File: config.mk
export PLATFORM = ihp-sg13g2
export DESIGN_NAME = fifo_sync_flags_flat
export DESIGN_NICKNAME = d
export VERILOG_FILES = /design/src/rtl/fifo_pkg.sv /design/src/rtl/fifo_sync_flags_if.sv /design/src/rtl/fifo_mem_dp.sv /design/src/rtl/fifo_sync_flags.sv /design/src/flat_wrapper.sv
export SDC_FILE = /design/constraint.sdc
export NUM_CORES = 1
export LEC_CHECK = 0
export BUFFER_PORTS_ARGS = -buffer_cell sg13g2_buf_2
export CORE_UTILIZATION = 45
export CTS_CLUSTER_DIAMETER = 40
export CTS_CLUSTER_SIZE = 8
export DETAILED_ROUTE_END_ITERATION = 16
export PLACE_DENSITY_LB_ADDON = 0.15
export SLEW_MARGIN = 5
export SYNTH_ARGS = -nofsm -noshare
export SYNTH_HDL_FRONTEND = slang
export SYNTH_SLANG_ARGS = --single-unit
File: constraint.sdc
create_clock -name clk -period 3.5 [get_ports clk]
set_clock_uncertainty 0.2 [all_clocks]
set_input_delay 0.175 -clock clk [delete_from_list [all_inputs] [get_ports clk]]
set_output_delay 0.175 -clock clk [all_outputs]
set_load 0.01 [all_outputs]
File: src/rtl/fifo_pkg.sv
// Shared constants and helpers for the synchronous flag FIFO.
// Pointer and count widths derive from the FIFO depth.
package fifo_pkg;

    localparam int DEF_BITNUMBER = 8;
    localparam int DEF_LENGTH    = 8;
    localparam int DEF_AF_THRESH = 6;
    localparam int DEF_AE_THRESH = 2;

    localparam int PTR_W = $clog2(DEF_LENGTH);
    localparam int CNT_W = PTR_W + 1;

    function automatic int ptr_w(input int len);
        return $clog2(len);
    endfunction

endpackage

File: src/rtl/fifo_sync_flags_if.sv
// Push/pop bus and status flags of the synchronous FIFO.
// The master is the stimulus side; the slave is the FIFO.
interface fifo_sync_flags_if #(
    parameter int BITNUMBER = 8,
    parameter int LENGTH    = 8
);

    localparam int CNT_W = $clog2(LENGTH) + 1;

    logic                 Fifo_wr;
    logic                 Fifo_rd;
    logic [BITNUMBER-1:0] Fifo_Data_in;
    logic [BITNUMBER-1:0] Fifo_Data_out;
    logic                 Fifo_valid;
    logic                 Fifo_full;
    logic                 Fifo_empty;
    logic                 Fifo_almost_full;
    logic                 Fifo_almost_empty;
    logic [CNT_W-1:0]     Fifo_count;
    logic                 Fifo_overflow;
    logic                 Fifo_underflow;

    modport master (
        output Fifo_wr, Fifo_rd, Fifo_Data_in,
        input  Fifo_Data_out, Fifo_valid, Fifo_full, Fifo_empty,
        input  Fifo_almost_full, Fifo_almost_empty, Fifo_count,
        input  Fifo_overflow, Fifo_underflow
    );

    modport slave (
        input  Fifo_wr, Fifo_rd, Fifo_Data_in,
        output Fifo_Data_out, Fifo_valid, Fifo_full, Fifo_empty,
        output Fifo_almost_full, Fifo_almost_empty, Fifo_count,
        output Fifo_overflow, Fifo_underflow
    );

endinterface

File: src/rtl/fifo_mem_dp.sv
// Storage array: one synchronous write port, one async read port.
// Contents are deliberately not reset.
module fifo_mem_dp
    import fifo_pkg::*;
#(
    parameter int BITNUMBER = DEF_BITNUMBER,
    parameter int LENGTH    = DEF_LENGTH,
    parameter int AW        = ptr_w(LENGTH)
) (
    input  logic                 clk,
    input  logic                 we,
    input  logic [AW-1:0]        waddr,
    input  logic [BITNUMBER-1:0] wdata,
    input  logic [AW-1:0]        raddr,
    output logic [BITNUMBER-1:0] rdata
);

    logic [BITNUMBER-1:0] mem [LENGTH];

    // Write the addressed word on the rising edge.
    always_ff @(posedge clk) begin
        if (we) begin
            mem[waddr] <= wdata;
        end
    end

    assign rdata = mem[raddr];

endmodule

File: src/rtl/fifo_sync_flags.sv
// Single-clock FIFO with registered pop data, occupancy flags
// and sticky overflow/underflow errors.
module fifo_sync_flags
    import fifo_pkg::*;
#(
    parameter int BITNUMBER = DEF_BITNUMBER,
    parameter int LENGTH    = DEF_LENGTH,
    parameter int AF_THRESH = DEF_AF_THRESH,
    parameter int AE_THRESH = DEF_AE_THRESH
) (
    input logic                clk,
    input logic                reset,
    fifo_sync_flags_if.slave   bus
);

    localparam int PW = ptr_w(LENGTH);
    localparam int CW = PW + 1;

    logic [PW-1:0]        wr_ptr;
    logic [PW-1:0]        rd_ptr;
    logic [CW-1:0]        count;
    logic [BITNUMBER-1:0] rdata;
    logic [BITNUMBER-1:0] data_out;
    logic                 valid;
    logic                 overflow;
    logic                 underflow;
    logic                 full;
    logic                 empty;
    logic                 do_wr;
    logic                 do_rd;

    assign full  = (count == CW'(LENGTH));
    assign empty = (count == '0);

    // A full FIFO still accepts a write when a pop frees a slot
    // in the same cycle; an empty FIFO never bypasses.
    assign do_rd = bus.Fifo_rd && !empty;
    assign do_wr = bus.Fifo_wr && (!full || bus.Fifo_rd);

    fifo_mem_dp #(
        .BITNUMBER (BITNUMBER),
        .LENGTH    (LENGTH),
        .AW        (PW)
    ) u_mem (
        .clk   (clk),
        .we    (do_wr),
        .waddr (wr_ptr),
        .wdata (bus.Fifo_Data_in),
        .raddr (rd_ptr),
        .rdata (rdata)
    );

    // Pointers wrap naturally; count tracks net pushes minus pops.
    always_ff @(posedge clk or negedge reset) begin
        if (!reset) begin
            wr_ptr <= '0;
            rd_ptr <= '0;
            count  <= '0;
        end else begin
            if (do_wr) begin
                wr_ptr <= wr_ptr + PW'(1);
            end
            if (do_rd) begin
                rd_ptr <= rd_ptr + PW'(1);
            end
            if (do_wr && !do_rd) begin
                count <= count + CW'(1);
            end else if (do_rd && !do_wr) begin
                count <= count - CW'(1);
            end
        end
    end

    // Register popped data; valid pulses only on a real pop.
    always_ff @(posedge clk or negedge reset) begin
        if (!reset) begin
            data_out <= '0;
            valid    <= 1'b0;
        end else begin
            valid <= do_rd;
            if (do_rd) begin
                data_out <= rdata;
            end
        end
    end

    // Sticky error flags, cleared only by reset.
    always_ff @(posedge clk or negedge reset) begin
        if (!reset) begin
            overflow  <= 1'b0;
            underflow <= 1'b0;
        end else begin
            if (bus.Fifo_wr && full && !bus.Fifo_rd) begin
                overflow <= 1'b1;
            end
            if (bus.Fifo_rd && empty) begin
                underflow <= 1'b1;
            end
        end
    end

    assign bus.Fifo_Data_out     = data_out;
    assign bus.Fifo_valid        = valid;
    assign bus.Fifo_full         = full;
    assign bus.Fifo_empty        = empty;
    assign bus.Fifo_almost_full  = (count >= CW'(AF_THRESH));
    assign bus.Fifo_almost_empty = (count <= CW'(AE_THRESH));
    assign bus.Fifo_count        = count;
    assign bus.Fifo_overflow     = overflow;
    assign bus.Fifo_underflow    = underflow;

endmodule

File: src/flat_wrapper.sv
// flat-port wrapper written by rule: the top's interface ports become plain ports
module fifo_sync_flags_flat import fifo_pkg::*;
#(
    parameter int BITNUMBER = DEF_BITNUMBER,
    parameter int LENGTH    = DEF_LENGTH,
    parameter int AF_THRESH = DEF_AF_THRESH,
    parameter int AE_THRESH = DEF_AE_THRESH
)
  (clk, reset, bus_Fifo_wr, bus_Fifo_rd, bus_Fifo_Data_in, bus_Fifo_Data_out, bus_Fifo_valid, bus_Fifo_full, bus_Fifo_empty, bus_Fifo_almost_full, bus_Fifo_almost_empty, bus_Fifo_count, bus_Fifo_overflow, bus_Fifo_underflow);
  fifo_sync_flags_if #(.BITNUMBER(BITNUMBER), .LENGTH(LENGTH)) bus_i ();
  input logic clk;
  input logic reset;
  input wire logic [$bits(bus_i.Fifo_wr)-1:0] bus_Fifo_wr;
  input wire logic [$bits(bus_i.Fifo_rd)-1:0] bus_Fifo_rd;
  input wire logic [$bits(bus_i.Fifo_Data_in)-1:0] bus_Fifo_Data_in;
  output wire logic [$bits(bus_i.Fifo_Data_out)-1:0] bus_Fifo_Data_out;
  output wire logic [$bits(bus_i.Fifo_valid)-1:0] bus_Fifo_valid;
  output wire logic [$bits(bus_i.Fifo_full)-1:0] bus_Fifo_full;
  output wire logic [$bits(bus_i.Fifo_empty)-1:0] bus_Fifo_empty;
  output wire logic [$bits(bus_i.Fifo_almost_full)-1:0] bus_Fifo_almost_full;
  output wire logic [$bits(bus_i.Fifo_almost_empty)-1:0] bus_Fifo_almost_empty;
  output wire logic [$bits(bus_i.Fifo_count)-1:0] bus_Fifo_count;
  output wire logic [$bits(bus_i.Fifo_overflow)-1:0] bus_Fifo_overflow;
  output wire logic [$bits(bus_i.Fifo_underflow)-1:0] bus_Fifo_underflow;
  assign bus_i.Fifo_wr = bus_Fifo_wr;
  assign bus_i.Fifo_rd = bus_Fifo_rd;
  assign bus_i.Fifo_Data_in = bus_Fifo_Data_in;
  assign bus_Fifo_Data_out = bus_i.Fifo_Data_out;
  assign bus_Fifo_valid = bus_i.Fifo_valid;
  assign bus_Fifo_full = bus_i.Fifo_full;
  assign bus_Fifo_empty = bus_i.Fifo_empty;
  assign bus_Fifo_almost_full = bus_i.Fifo_almost_full;
  assign bus_Fifo_almost_empty = bus_i.Fifo_almost_empty;
  assign bus_Fifo_count = bus_i.Fifo_count;
  assign bus_Fifo_overflow = bus_i.Fifo_overflow;
  assign bus_Fifo_underflow = bus_i.Fifo_underflow;
  fifo_sync_flags #(.BITNUMBER(BITNUMBER), .LENGTH(LENGTH), .AF_THRESH(AF_THRESH), .AE_THRESH(AE_THRESH)) u_core (.clk(clk), .reset(reset), .bus(bus_i));
endmodule
==> results of run 1 <==
==> kinds of logic (layout without fill, tap and decap cells) <==
| group | after synthesis | after routing | synth area share, % |
|---|---|---|---|
| DFF | 85 | 85 | 56.3 |
| and+or+nand+nor | 81 | 81 | 10.3 |
| muxes | 74 | 74 | 20.3 |
| AOI/OAI and AO/OA | 55 | 55 | 6.94 |
| buffers and inverters | 32 | 103 | 4.86 |
| xor gates and xnor gates | 6 | 6 | 1.18 |
| other | 1 | 64 | 0.0982 |
==> cell usage after synthesis <==
library cell  number
dfrbpq_1          85
mux2_1            66
o21ai_1           47
nand2b_1          37
nand2_1           10
buf_4              9
nand4_1            9
buf_1              8
buf_2              8
mux4_1             8
nand3_1            6
xnor2_1            6
nor2_1             4
nor2b_1            4
a21o_1             3
a21oi_1            3
buf_8              3
inv_1              3
a22oi_1            2
and2_1             2
nand3b_1           2
nor3_1             2
inv_4              1
nor3_2             1
nor4_1             1
nor4_2             1
or2_1              1
or4_1              1
tiehi              1
==> stage by stage <==
step,utilization (%),instance area [µm²],power [mW],cells,setup slack [ns]
5_1_grt,54.2,8640,4.08,468,1.38
3_5_place_dp,50.3,8010,3.27,429,1.54
3_3_place_gp,50.3,8010,3.24,429,1.53
4_1_cts,54.2,8640,3.90,468,1.52
2_1_floorplan,-,7850,2.99,397,2.27
6_report,54.2,8640,3.86,468,1.54
==> final cells by class <==
cell class / count / share of cell area, %
clock inverter: 11 / 0.693
clock buffer: 17 / 4.54
multi-input combinational: 216 / 33.1
inverter: 4 / 0.315
timing repair buffer: 71 / 7.75
sequential: 85 / 48.2
tie: 64 / 5.38
==> layout by cell type (no fill, tap or decap) <==
cell type and count:
mux4_1 8, buf_1 30, buf_4 1, a22oi_1 2, xnor2_1 6, nor2b_1 4, nor3_2 1, buf_2 30
dfrbpq_1 85, nor4_1 1, inv_1 14, a21o_1 3, buf_8 16, dlygate4sd3_1 11, and2_1 2, nor2_1 4
a21oi_1 3, nand4_1 9, nand3_1 6, inv_4 1, nand2_1 10, nand2b_1 37, tiehi 64, o21ai_1 47
mux2_1 66, nor4_2 1, or4_1 1, nand3b_1 2, or2_1 1, nor3_1 2
==> power groups by stage <==
| stage | logic, mW | registers, mW | clock network, mW |
|---|---|---|---|
| after global routing | 1.21 | 2.20 | 0.668 |
| after CTS | 1.10 | 2.17 | 0.628 |
| final | 1.10 | 2.16 | 0.610 |
| after global placement | 1.07 | 2.17 | 0 |
| after detailed placement | 1.09 | 2.18 | 0 |
| after floorplan | 0.877 | 2.11 | 0 |
==> state kept, by name, indices dropped and copies added, names as in the netlist <==
name,flops
u_core.u_mem.mem,64
u_core.bus.Fifo_Data_out,8
u_core.bus.Fifo_count,4
u_core.rd_ptr,3
u_core.wr_ptr,3
u_core.bus.Fifo_overflow,1
u_core.bus.Fifo_underflow,1
u_core.bus.Fifo_valid,1
==> per-layer routing <==
| layer | share of wire, % | wire length [µm] |
|---|---|---|
| Metal5 | 0 | 0 |
| Metal4 | 1.8 | 217 |
| Metal3 | 49 | 5850 |
| Metal2 | 49 | 5770 |
==> worst min-delay path by stage <==
stage | start | end | slack (ns) | depth (start not counted)
final | u_core.bus.Fifo_Data_out[2] | u_core.bus.Fifo_Data_out[2] | 0.08 | 2
after global routing | u_core.bus.Fifo_Data_out[0] | u_core.bus.Fifo_Data_out[0] | 0.1 | 2
after CTS | u_core.bus.Fifo_Data_out[1] | u_core.bus.Fifo_Data_out[1] | 0.08 | 2
after detailed placement | u_core.bus.Fifo_Data_out[2] | u_core.bus.Fifo_Data_out[2] | 0.07 | 2
after global placement | u_core.bus.Fifo_Data_out[4] | u_core.bus.Fifo_Data_out[4] | 0.07 | 2
after floorplan | reset | u_core.bus.Fifo_Data_out[0] | 0.07 | 0
==> worst max-delay path, delay by kind of cell (launching register included) <==
family / cells / cell delay (ns)
buffers and inverters: 1 / 0.18
flip-flops: 1 / 0.25
multiplexers: 1 / 0.28
AND/OR/NAND/NOR: 3 / 0.94
==> summary.txt, run 1 <==
Power and ir drop
  • Clock power share: 15.8%
  • Reported net switching power: 0.918 mW
  • Worst vdd ir: 4.64 mV
  • Leakage power: 508 nW
  • Comb power frac: 28.3%
  • PD cells: 447 mW/mm²
  • Sw Ratio: 23.7%
  • Int Power: 2.95 mW
  • Seq pwr share: 55.9%

Yosys
  • Synth top area share: 56.3%
  • Top post-synthesis cells by area: dfrbpq_1 56%, mux2_1 16%, o21ai_1 5.8%
  • Synth Cell Area: 0.00739 mm²
  • Yosys warns: 1
  • Mapped Cells: 334
  • Area leader, netlist: dfrbpq_1
  • Sequential element share of the synthesized area: 56.3%
  • Library cells used by synthesis: 29
  • Yosys reg bits: 85
  • Avg Synthesized Cell Area: 22.1 µm²

Drt
  • Detail Route Antenna Nets: 0
  • Vias per inst: 5.76
  • DRC Markers: 0
  • WL final: 11800 µm
  • Drt pass-1 iters: 4
  • WL per Instance: 25.3 µm
  • Via Count: 2695
  • Drt initial violations: 177

Setup path
  • Nature of the critical path endpoint: register
  • CP endpoint: u_core.u_mem.mem[3][6]
  • CP arrival: 1.98 ns
  • Flop-to-flop setup slack: 1.54 ns
  • Worst Reg-to-Reg Cells: 5
  • WP data required: 3.52 ns
  • Worst-path fanout max: 8
  • Crit path largest cell delay: 0.76 ns
  • CP startpoint: u_core.bus.Fifo_count[0]
  • CP max-delay cell: nand4_1
  • Reg2reg start: u_core.bus.Fifo_count[0]
  • Worst Setup Start Kind: register
  • Worst path cell trace: nor3_2, nand3b_1, buf_1, nand4_1, mux2_1
  • Crit path kind: reg2reg
  • R2r endpoint: u_core.u_mem.mem[3][6]

GRT
  • Gr busiest metal: Metal2
  • GRT Util Overall: 6.47%
  • Largest net degree at the start of global routing: 17
  • GRT Metal4 Usage: 0%
  • Global-route Metal3 utilization: 11.4%
  • Global-route wire length before repair: 18700 µm
  • Grt Metal2 use: 14.8%
  • Number of global-route vias before repair: 2872
  • Initial antenna violation count: 0
  • GRT overflow: 0

Clocking
  • Max clock buf depth: 2
  • Root Buffer: buf_4
  • # clock sinks: 85
  • Setup Buffers After CTS: 0
  • Worst skew pair latency: 0.34 ns
  • Num CTS Buffers: 17
  • Post-CTS sizing: 0
  • Hold-fix buffer count after cts: 11
  • Clock slew at reported path FFs: 0.04 ns
  • H-tree depth: 4
  • CTS tree: done

Cells and area
  • Reg area: 0.00416 mm²
  • N_diodes: 0
  • Area of the multi-input gates: 0.00286 mm²
  • Layout Nets: 471
  • Layout area overhead: 16.9%
  • Share of cells above drive strength 1: 10.7%
  • Fill cell count: 859

Timing
  • Slew @ Worst Pin: 0.889 ns
  • Slew HR: 64.5%
  • Tmin final: 1.96 ns
  • Fin crit share: 56.1%
  • Max-fanout violation count: 1
  • Finish-stage setup viols: 0
  • Slew Limit Fails: 0
  • WHS: 0.0796 ns
  • TNS Setup: 0 ns
  • Endpoints failing hold: 0
  • RSZ-0062 raised after global routing: false
  • Fmax: 509 MHz

Run status
  • Violated checks: fanout limit
  • Status: complete, but fails checks

Placed design
  • GPL Wtd Cong: 0.443
  • Post-DP HPWL: 8440 µm
  • IO Port Bufs: 30

Die
  • Initial Util: 46.4%
  • Die height: 163 µm
  • I/O pin count: 31
  • Core area: 0.0159 mm²
  • Rows: 33
  • Die X: 163 µm
  • N_taps: 0
  • Total die area: 0.0266 mm²

Worst hold path
  • HP Class: reg2reg

Flow run
  • Maxcap violations: 0
(Power assumes the default switching activity.)
==> run 2, diff against run 1 <==
Clock period 3.5 ns to 1.9 ns, I/O delays scaled along.
==> run 2 against run 1 <==
Compared with the run above:
- the flow still finishes with violations (fanout limit)
- highest routed layer is now Metal5
- routed wire length rose by 0.17%
- sequential cell count did not move
- critical path type unchanged
- clock-buffer cell count did not move
- largest power group unchanged
- utilization rose by 0.67 points
- via count rose by 0.56%
- critical endpoint is now u_core.u_mem.mem[2][2]
==> summary.txt, run 2 (same netlist as run 1, synthesis figures left out) <==
Clocking
  • Worst skew pair latency: 0.34 ns (about the same)
  • CTS tree: done
  • Num CTS Buffers: 17 (unchanged)
  • # clock sinks: 85 (unchanged)
  • H-tree depth: 4 (unchanged)
  • Max clock buf depth: 2 (unchanged)
  • Root Buffer: buf_4
  • Post-CTS sizing: 0 (unchanged)
  • Clock slew at reported path FFs: 0.04 ns (about the same)

Die
  • Initial Util: 46.4% (unchanged)
  • Die height: 163 µm (unchanged)
  • Core area: 0.0159 mm² (unchanged)
  • Rows: 33 (unchanged)
  • I/O pin count: 31 (unchanged)
  • N_taps: 0 (unchanged)
  • Total die area: 0.0266 mm² (unchanged)
  • Die X: 163 µm (unchanged)

Setup path
  • Crit path largest cell delay: 0.63 ns (-0.13 ns)
  • CP arrival: 1.73 ns (-0.25 ns)
  • CP max-delay cell: nand4_1
  • WP data required: 1.92 ns (-1.60 ns)
  • Flop-to-flop setup slack: 0.19 ns (-1.35 ns)
  • Worst Reg-to-Reg Cells: 5 (unchanged)
  • Worst Setup Start Kind: register
  • Worst-path fanout max: 8 (unchanged)
  • R2r endpoint: u_core.u_mem.mem[2][2]
  • CP delay by family, top: simple AND/OR/NAND/NOR gates
  • Worst path cell trace: nor3_2, nand3b_1, buf_1, nand4_1, mux2_1
  • WP buf/inv: 1 (unchanged)
  • Reg2reg start: u_core.bus.Fifo_count[1]
  • Nature of the critical path endpoint: register
  • Crit path kind: reg2reg

Timing
  • RSZ-0062 raised after global routing: false
  • Fin crit share: 90.3% (+34 points)
  • Slew @ Worst Pin: 0.860 ns (-0.0291 ns)
  • Finish-stage setup viols: 0 (unchanged)
  • Tmin final: 1.71 ns (-0.250 ns)
  • Endpoints failing hold: 0 (unchanged)
  • Max-fanout violation count: 1 (unchanged)
  • Slew Limit Fails: 0 (unchanged)
  • Fmax: 583 MHz (+15%)
  • Slew HR: 65.7% (+1.2 points)
  • TNS Setup: 0 ns (unchanged)

Placed design
  • Post-DP HPWL: 8210 µm (-2.6%)
  • Post-Place Cells: 432 (+0.70%)
  • GPL Wtd Cong: 0.443 (+0.14%)
  • IO Port Bufs: 30 (unchanged)
  • Dpl cell area: 0.00803 mm² (+0.32%)

Drt
  • Drt pass-1 iters: 4 (unchanged)
  • Detail Route Antenna Nets: 0 (unchanged)
  • WL final: 11900 µm (+0.17%)
  • Via Count: 2710 (+0.56%)
  • DRC Markers: 0 (unchanged)
  • Vias per inst: 5.68 (-1.3%)
  • Drt initial violations: 173 (-2.3%)
  • WL per Instance: 24.9 µm (-1.7%)

Worst hold path
  • Hold path depth: 2 (unchanged)
  • Hold path start: u_core.bus.Fifo_Data_out[1]
  • HP Class: reg2reg
  • Hold endpoint: u_core.bus.Fifo_Data_out[1]

Cells and area
  • Commonest non-fill, non-tap cell in the layout: dfrbpq_1
  • Most frequent cells in the layout: 85 x dfrbpq_1, 66 x mux2_1, 64 x tiehi, 47 x o21ai_1, 37 x nand2b_1
  • Layout Nets: 480 (+1.9%)
  • N_diodes: 0 (unchanged)
  • Max FFs per register: 64 (unchanged)
  • Share of cells above drive strength 1: 12.2% (+1.5 points)
  • Layout area overhead: 18.3%
  • Final Instance Area: 0.00875 mm² (+1.2%)
  • Register with the highest flop count: u_core.u_mem.mem
  • Layout Cells excl Fill: 477 (+1.9%)

GRT
  • GRT Util Overall: 6.38% (-0.094 points)
  • Initial antenna violation count: 0 (unchanged)
  • Number of global-route vias before repair: 2839 (-1.1%)
  • Global-route wire length before repair: 18700 µm (-0.19%)
  • Largest net degree at the start of global routing: 17 (unchanged)
  • GRT overflow: 0 (unchanged)

Run status
  • Violated checks: fanout limit
  • Status: complete, but fails checks

Power and ir drop
  • Worst vdd ir: 4.11 mV (-12%)
  • PD cells: 818 mW/mm² (+83%)
  • Total Power: 7.15 mW (+85%)
  • Leakage power: 509 nW (+0.34%)

Flow run
  • Maxcap violations: 0 (unchanged)
[run 2: cell types whose count changed in the layout (fill, tap and decap cells not counted)]
cell,previous run,this run
buf_2,30,33
buf_4,1,6
buf_1,30,31
[run 2: report_power, final]
group / switching [mW] / internal (mW)
clock: 0.480 / 0.653
sequential: 0.336 / 3.63
combinational: 0.881 / 1.17
[run 2: area by class of cell]
class | instances | area, µm²
Clock buffer | 17 | 392
Clock inverter | 11 | 59.9
Fill cell | 821 | 7180
Inverter | 4 | 27.2
Multi-Input combinational cell | 216 | 2860
Sequential cell | 85 | 4160
Tie cell | 64 | 464
Timing Repair Buffer | 80 | 777
[run 2: per-layer routing]
| layer | wire (µm) | vias to the layer above | GRT usage, % |
|---|---|---|---|
| Metal5 | 6 | - | 0 |
| Metal2 | 6140 | 1205 | 15.2 |
| Metal1 | - | 1470 | - |
| Metal3 | 5610 | 33 | 10.7 |
| Metal4 | 104 | 2 | 0 |
[run 2: worst max path at each step]
stage                              from                     end  cells past startpoint
2_1_floorplan  u_core.bus.Fifo_count[1]  u_core.u_mem.mem[0][0]                      6
3_3_place_gp   u_core.bus.Fifo_count[0]  u_core.u_mem.mem[1][6]                      5
3_5_place_dp   u_core.bus.Fifo_count[1]  u_core.u_mem.mem[1][2]                      5
4_1_cts        u_core.bus.Fifo_count[1]  u_core.u_mem.mem[1][2]                      5
5_1_grt        u_core.bus.Fifo_count[1]  u_core.u_mem.mem[2][6]                      5
6_report       u_core.bus.Fifo_count[1]  u_core.u_mem.mem[2][2]                      5
[run 2: timing repair]
action / in CTS / in global routing
setup buffers: 0 / 6
hold endpoints to repair: 77 / 0
setup endpoints to repair: 0 / 40
hold buffers: 11 / 0
[run 2: worst register-to-register path: cells and delay by family (launching register included)]
family | cells | stage delay (ns)
simple gates | 3 | 0.79
mux | 1 | 0.26
flops | 1 | 0.20
buf+inv | 1 | 0.15
[run 2: through the flow]
step	hold slack [ns]	worst slack (ns)	util, %
2_1_floorplan	-0.00799	0.674	-
3_3_place_gp	0.0704	0.0370	50.4
3_5_place_dp	0.0748	0.0405	50.4
4_1_cts	0.0847	0.00795	54.4
5_1_grt	0.101	0.0332	54.9
6_report	0.0810	0.185	54.9
==> run 3, diff against run 2 <==
Settings changed: SYNTH_HIERARCHICAL from default to 1.
==> run 3 against run 2 <==
Compared with the run above:
- the run still ends with fanout limit unresolved
- critical endpoint is now u_core/u_mem/mem[2][0]
- sequential power up 1%
- power is 0.61% lower
- area after synthesis shrank 1.6%
- critical path type unchanged
==> summary.txt, run 3 <==
Run status
  • Status: complete, but fails checks
  • Violated checks: fanout limit

Timing
  • Worst setup margin: 0.187 ns (+0.00184 ns)
  • RSZ-0062 raised after global routing: false
  • Endpoints failing hold: 0 (unchanged)
  • TNS Setup: 0 ns (unchanged)
  • Slew Limit Fails: 0 (unchanged)
  • Slew @ Worst Pin: 0.410 ns (-0.450 ns)
  • Finish-stage setup viols: 0 (unchanged)
  • Slew HR: 83.6% (+18 points)
  • Fmax: 584 MHz (+0.11%)
  • Max-fanout violation count: 1 (unchanged)
  • Tmin final: 1.71 ns (-0.00184 ns)
  • Fin crit share: 90.2% (-0.097 points)

Cells and area
  • Register with the highest flop count: u_core/u_mem/mem
  • Layout area overhead: 16.4%
  • Share of cells above drive strength 1: 16.4% (+4.2 points)
  • Max FFs per register: 64 (unchanged)
  • N_diodes: 0 (unchanged)
  • Fill cell count: 853 (+3.9%)
  • Commonest non-fill, non-tap cell in the layout: dfrbpq_1
  • Most frequent cells in the layout: 85 x dfrbpq_1, 82 x mux2_1, 64 x tiehi, 33 x buf_2
  • Layout Nets: 400 (-17%)

Setup path
  • WP data required: 1.92 ns (about the same)
  • Crit path kind: reg2reg
  • Flop-to-flop setup slack: 0.19 ns (about the same)
  • Reg2reg start: u_core/bus.Fifo_count[0]
  • CP startpoint: u_core/bus.Fifo_count[0]
  • CP arrival: 1.73 ns (about the same)
  • CP endpoint: u_core/u_mem/mem[2][0]
  • R2r endpoint: u_core/u_mem/mem[2][0]
  • Worst Setup Start Kind: register
  • Nature of the critical path endpoint: register
  • Worst-path fanout max: 8 (unchanged)
  • Worst Reg-to-Reg Cells: 6 (+1)

Yosys
  • Top FF cell, synth: dfrbpq_1
  • Synth top area share: 57.3% (+0.94 points)
  • Library cells used by synthesis: 34 (+17%)
  • Sequential element share of the synthesized area: 57.3% (+0.94 points)
  • Synth Cell Area: 0.00727 mm² (-1.6%)
  • Commonest cells post-synth: 85 x dfrbpq_1, 82 x mux2_1, 16 x mux4_1
  • Count leader, synth: dfrbpq_1
  • Avg Synthesized Cell Area: 27.5 µm² (+24%)
  • Top post-synthesis cells by area: dfrbpq_1 57%, mux2_1 20%, mux4_1 8.4%
  • Mapped Cells: 264 (-21%)
  • Area leader, netlist: dfrbpq_1
  • Yosys warns: 5 (+4)
  • Yosys reg bits: 85 (unchanged)

Drt
  • Wire length on Metal4: 9 µm (-91%)
  • Detail Route Antenna Nets: 0 (unchanged)
  • Drt initial violations: 109 (-37%)
  • Via Count: 2271 (-16%)
  • WL per Instance: 27.9 µm (+12%)
  • DRC Markers: 0 (unchanged)
  • Metal3 WL: 5120 µm (-8.7%)
  • Vias per inst: 5.72 (+0.69%)
  • Drt pass-1 iters: 4 (unchanged)
  • WL final: 11100 µm (-6.6%)
  • WL Metal2: 5950 µm (-3.1%)

Clocking
  • H-tree depth: 4 (unchanged)
  • # clock sinks: 85 (unchanged)
  • Clock slew at reported path FFs: 0.03 ns (about the same)
  • Worst skew pair latency: 0.34 ns (about the same)
  • Max clock buf depth: 2 (unchanged)
  • Post-CTS sizing: 0 (unchanged)
  • Num CTS Buffers: 17 (unchanged)
  • Root Buffer: buf_4
  • CTS tree: done

Die
  • N_taps: 0 (unchanged)
  • Die height: 162 µm (-0.65%)
  • I/O pin count: 31 (unchanged)
  • Die X: 162 µm (-0.65%)
  • Total die area: 0.0263 mm² (-1.3%)
  • Initial Util: 46.0% (-0.42 points)
  • Core area: 0.0158 mm² (-0.75%)
  • Rows: 33 (unchanged)

Power and ir drop
  • Total Power: 7.11 mW (-0.61%)
  • Worst vdd ir: 9.19 mV (+120%)
  • PD cells: 840 mW/mm² (+2.7%)
  • Leakage power: 513 nW (+0.63%)

Flow run
  • Maxcap violations: 0 (unchanged)

GRT
  • Initial antenna violation count: 0 (unchanged)
  • Grt Metal2 use: 14.6% (-0.64 points)
  • Number of global-route vias before repair: 2544 (-10%)
  • Global-route wire length before repair: 17400 µm (-6.8%)
  • GRT Metal4 Usage: 0% (unchanged)
  • Gr busiest metal: Metal2
  • GRT Util Overall: 6.07% (-0.30 points)
  • Largest net degree at the start of global routing: 17 (unchanged)
  • GRT overflow: 0 (unchanged)
  • Global-route Metal3 utilization: 10.2% (-0.56 points)

Placed design
  • GPL Wtd Cong: 0.450 (+1.5%)
  • Post-DP HPWL: 7750 µm (-5.6%)
  • Pre-CTS setup slack: 0.223 ns (+0.182 ns)
  • IO Port Bufs: 30 (unchanged)

Worst hold path
  • HP Class: reg2reg
==> run 3: worst min path at each step <==
stage	from	endpoint	slack, ns	cells past startpoint
finish	u_core/bus.Fifo_underflow	u_core/bus.Fifo_underflow	0.08	1
global route	u_core/bus.Fifo_underflow	u_core/bus.Fifo_underflow	0.1	1
CTS	u_core/bus.Fifo_underflow	u_core/bus.Fifo_underflow	0.09	1
detailed placement	u_core/bus.Fifo_underflow	u_core/bus.Fifo_underflow	0.08	1
global placement	u_core/bus.Fifo_underflow	u_core/bus.Fifo_underflow	0.07	1
floorplan	reset	u_core/bus.Fifo_Data_out[0]	-0.008	0
==> run 3: final cells by class <==
cell class,instances,area [µm²],area share [%]
Tie cell,64,464,5.49
Multi-Input combinational cell,162,2800,33.0
Timing Repair Buffer,55,568,6.71
Clock buffer,17,392,4.63
Clock inverter,11,59.9,0.708
Sequential cell,85,4160,49.2
Inverter,3,18.1,0.214
==> run 3: metrics by stage <==
step	hold WS [ns]	instances	util [%]	area, µm²
6_report	0.0811	397	53.5	8460
5_1_grt	0.0971	397	53.5	8460
4_1_cts	0.0866	397	53.5	8460
3_5_place_dp	0.0759	357	49.4	7810
3_3_place_gp	0.0747	357	49.4	7810
2_1_floorplan	-0.00799	327	-	7730
==> run 3: worst max-delay path, stage by stage (launching register included) <==
cell      delay (ns)
dfrbpq_1        0.27
or2_2           0.16
nor3_1          0.06
nor2_1          0.17
nand2b_2        0.14
nor2_2          0.34
mux2_1          0.25
==> run 3: cells by family (layout without fill, tap and decap cells) <==
family                 Yosys count  in the layout  share of synthesized area [%]
multiplexers                    99             99                           29.1
buffers and inverters           16             86                           4.19
AO/OA/AOI/OAI                   10             10                           1.42
flip-flops                      85             85                           57.3
other                            1             64                         0.0998
XOR/XNOR                         7              7                           1.40
AND/OR/NAND/NOR                 46             46                           6.51
==> run 3: repair_timing <==
item | in CTS | in global routing
hold endpoints to repair | 77 | 0
hold buffers | 12 | 0
setup buffers | 0 | 0
==> run 3: where the power goes <==
part | switching (mW) | internal [mW]
clock | 0.468 | 0.652
sequential | 0.370 | 3.64
combinational | 0.680 | 1.30
==> run 3: metal layers <==
layer	vias to the layer above	part of all wire (%)
Metal5	-	0
Metal4	0	0.081
Metal2	1025	54
Metal1	1240	-
Metal3	6	46
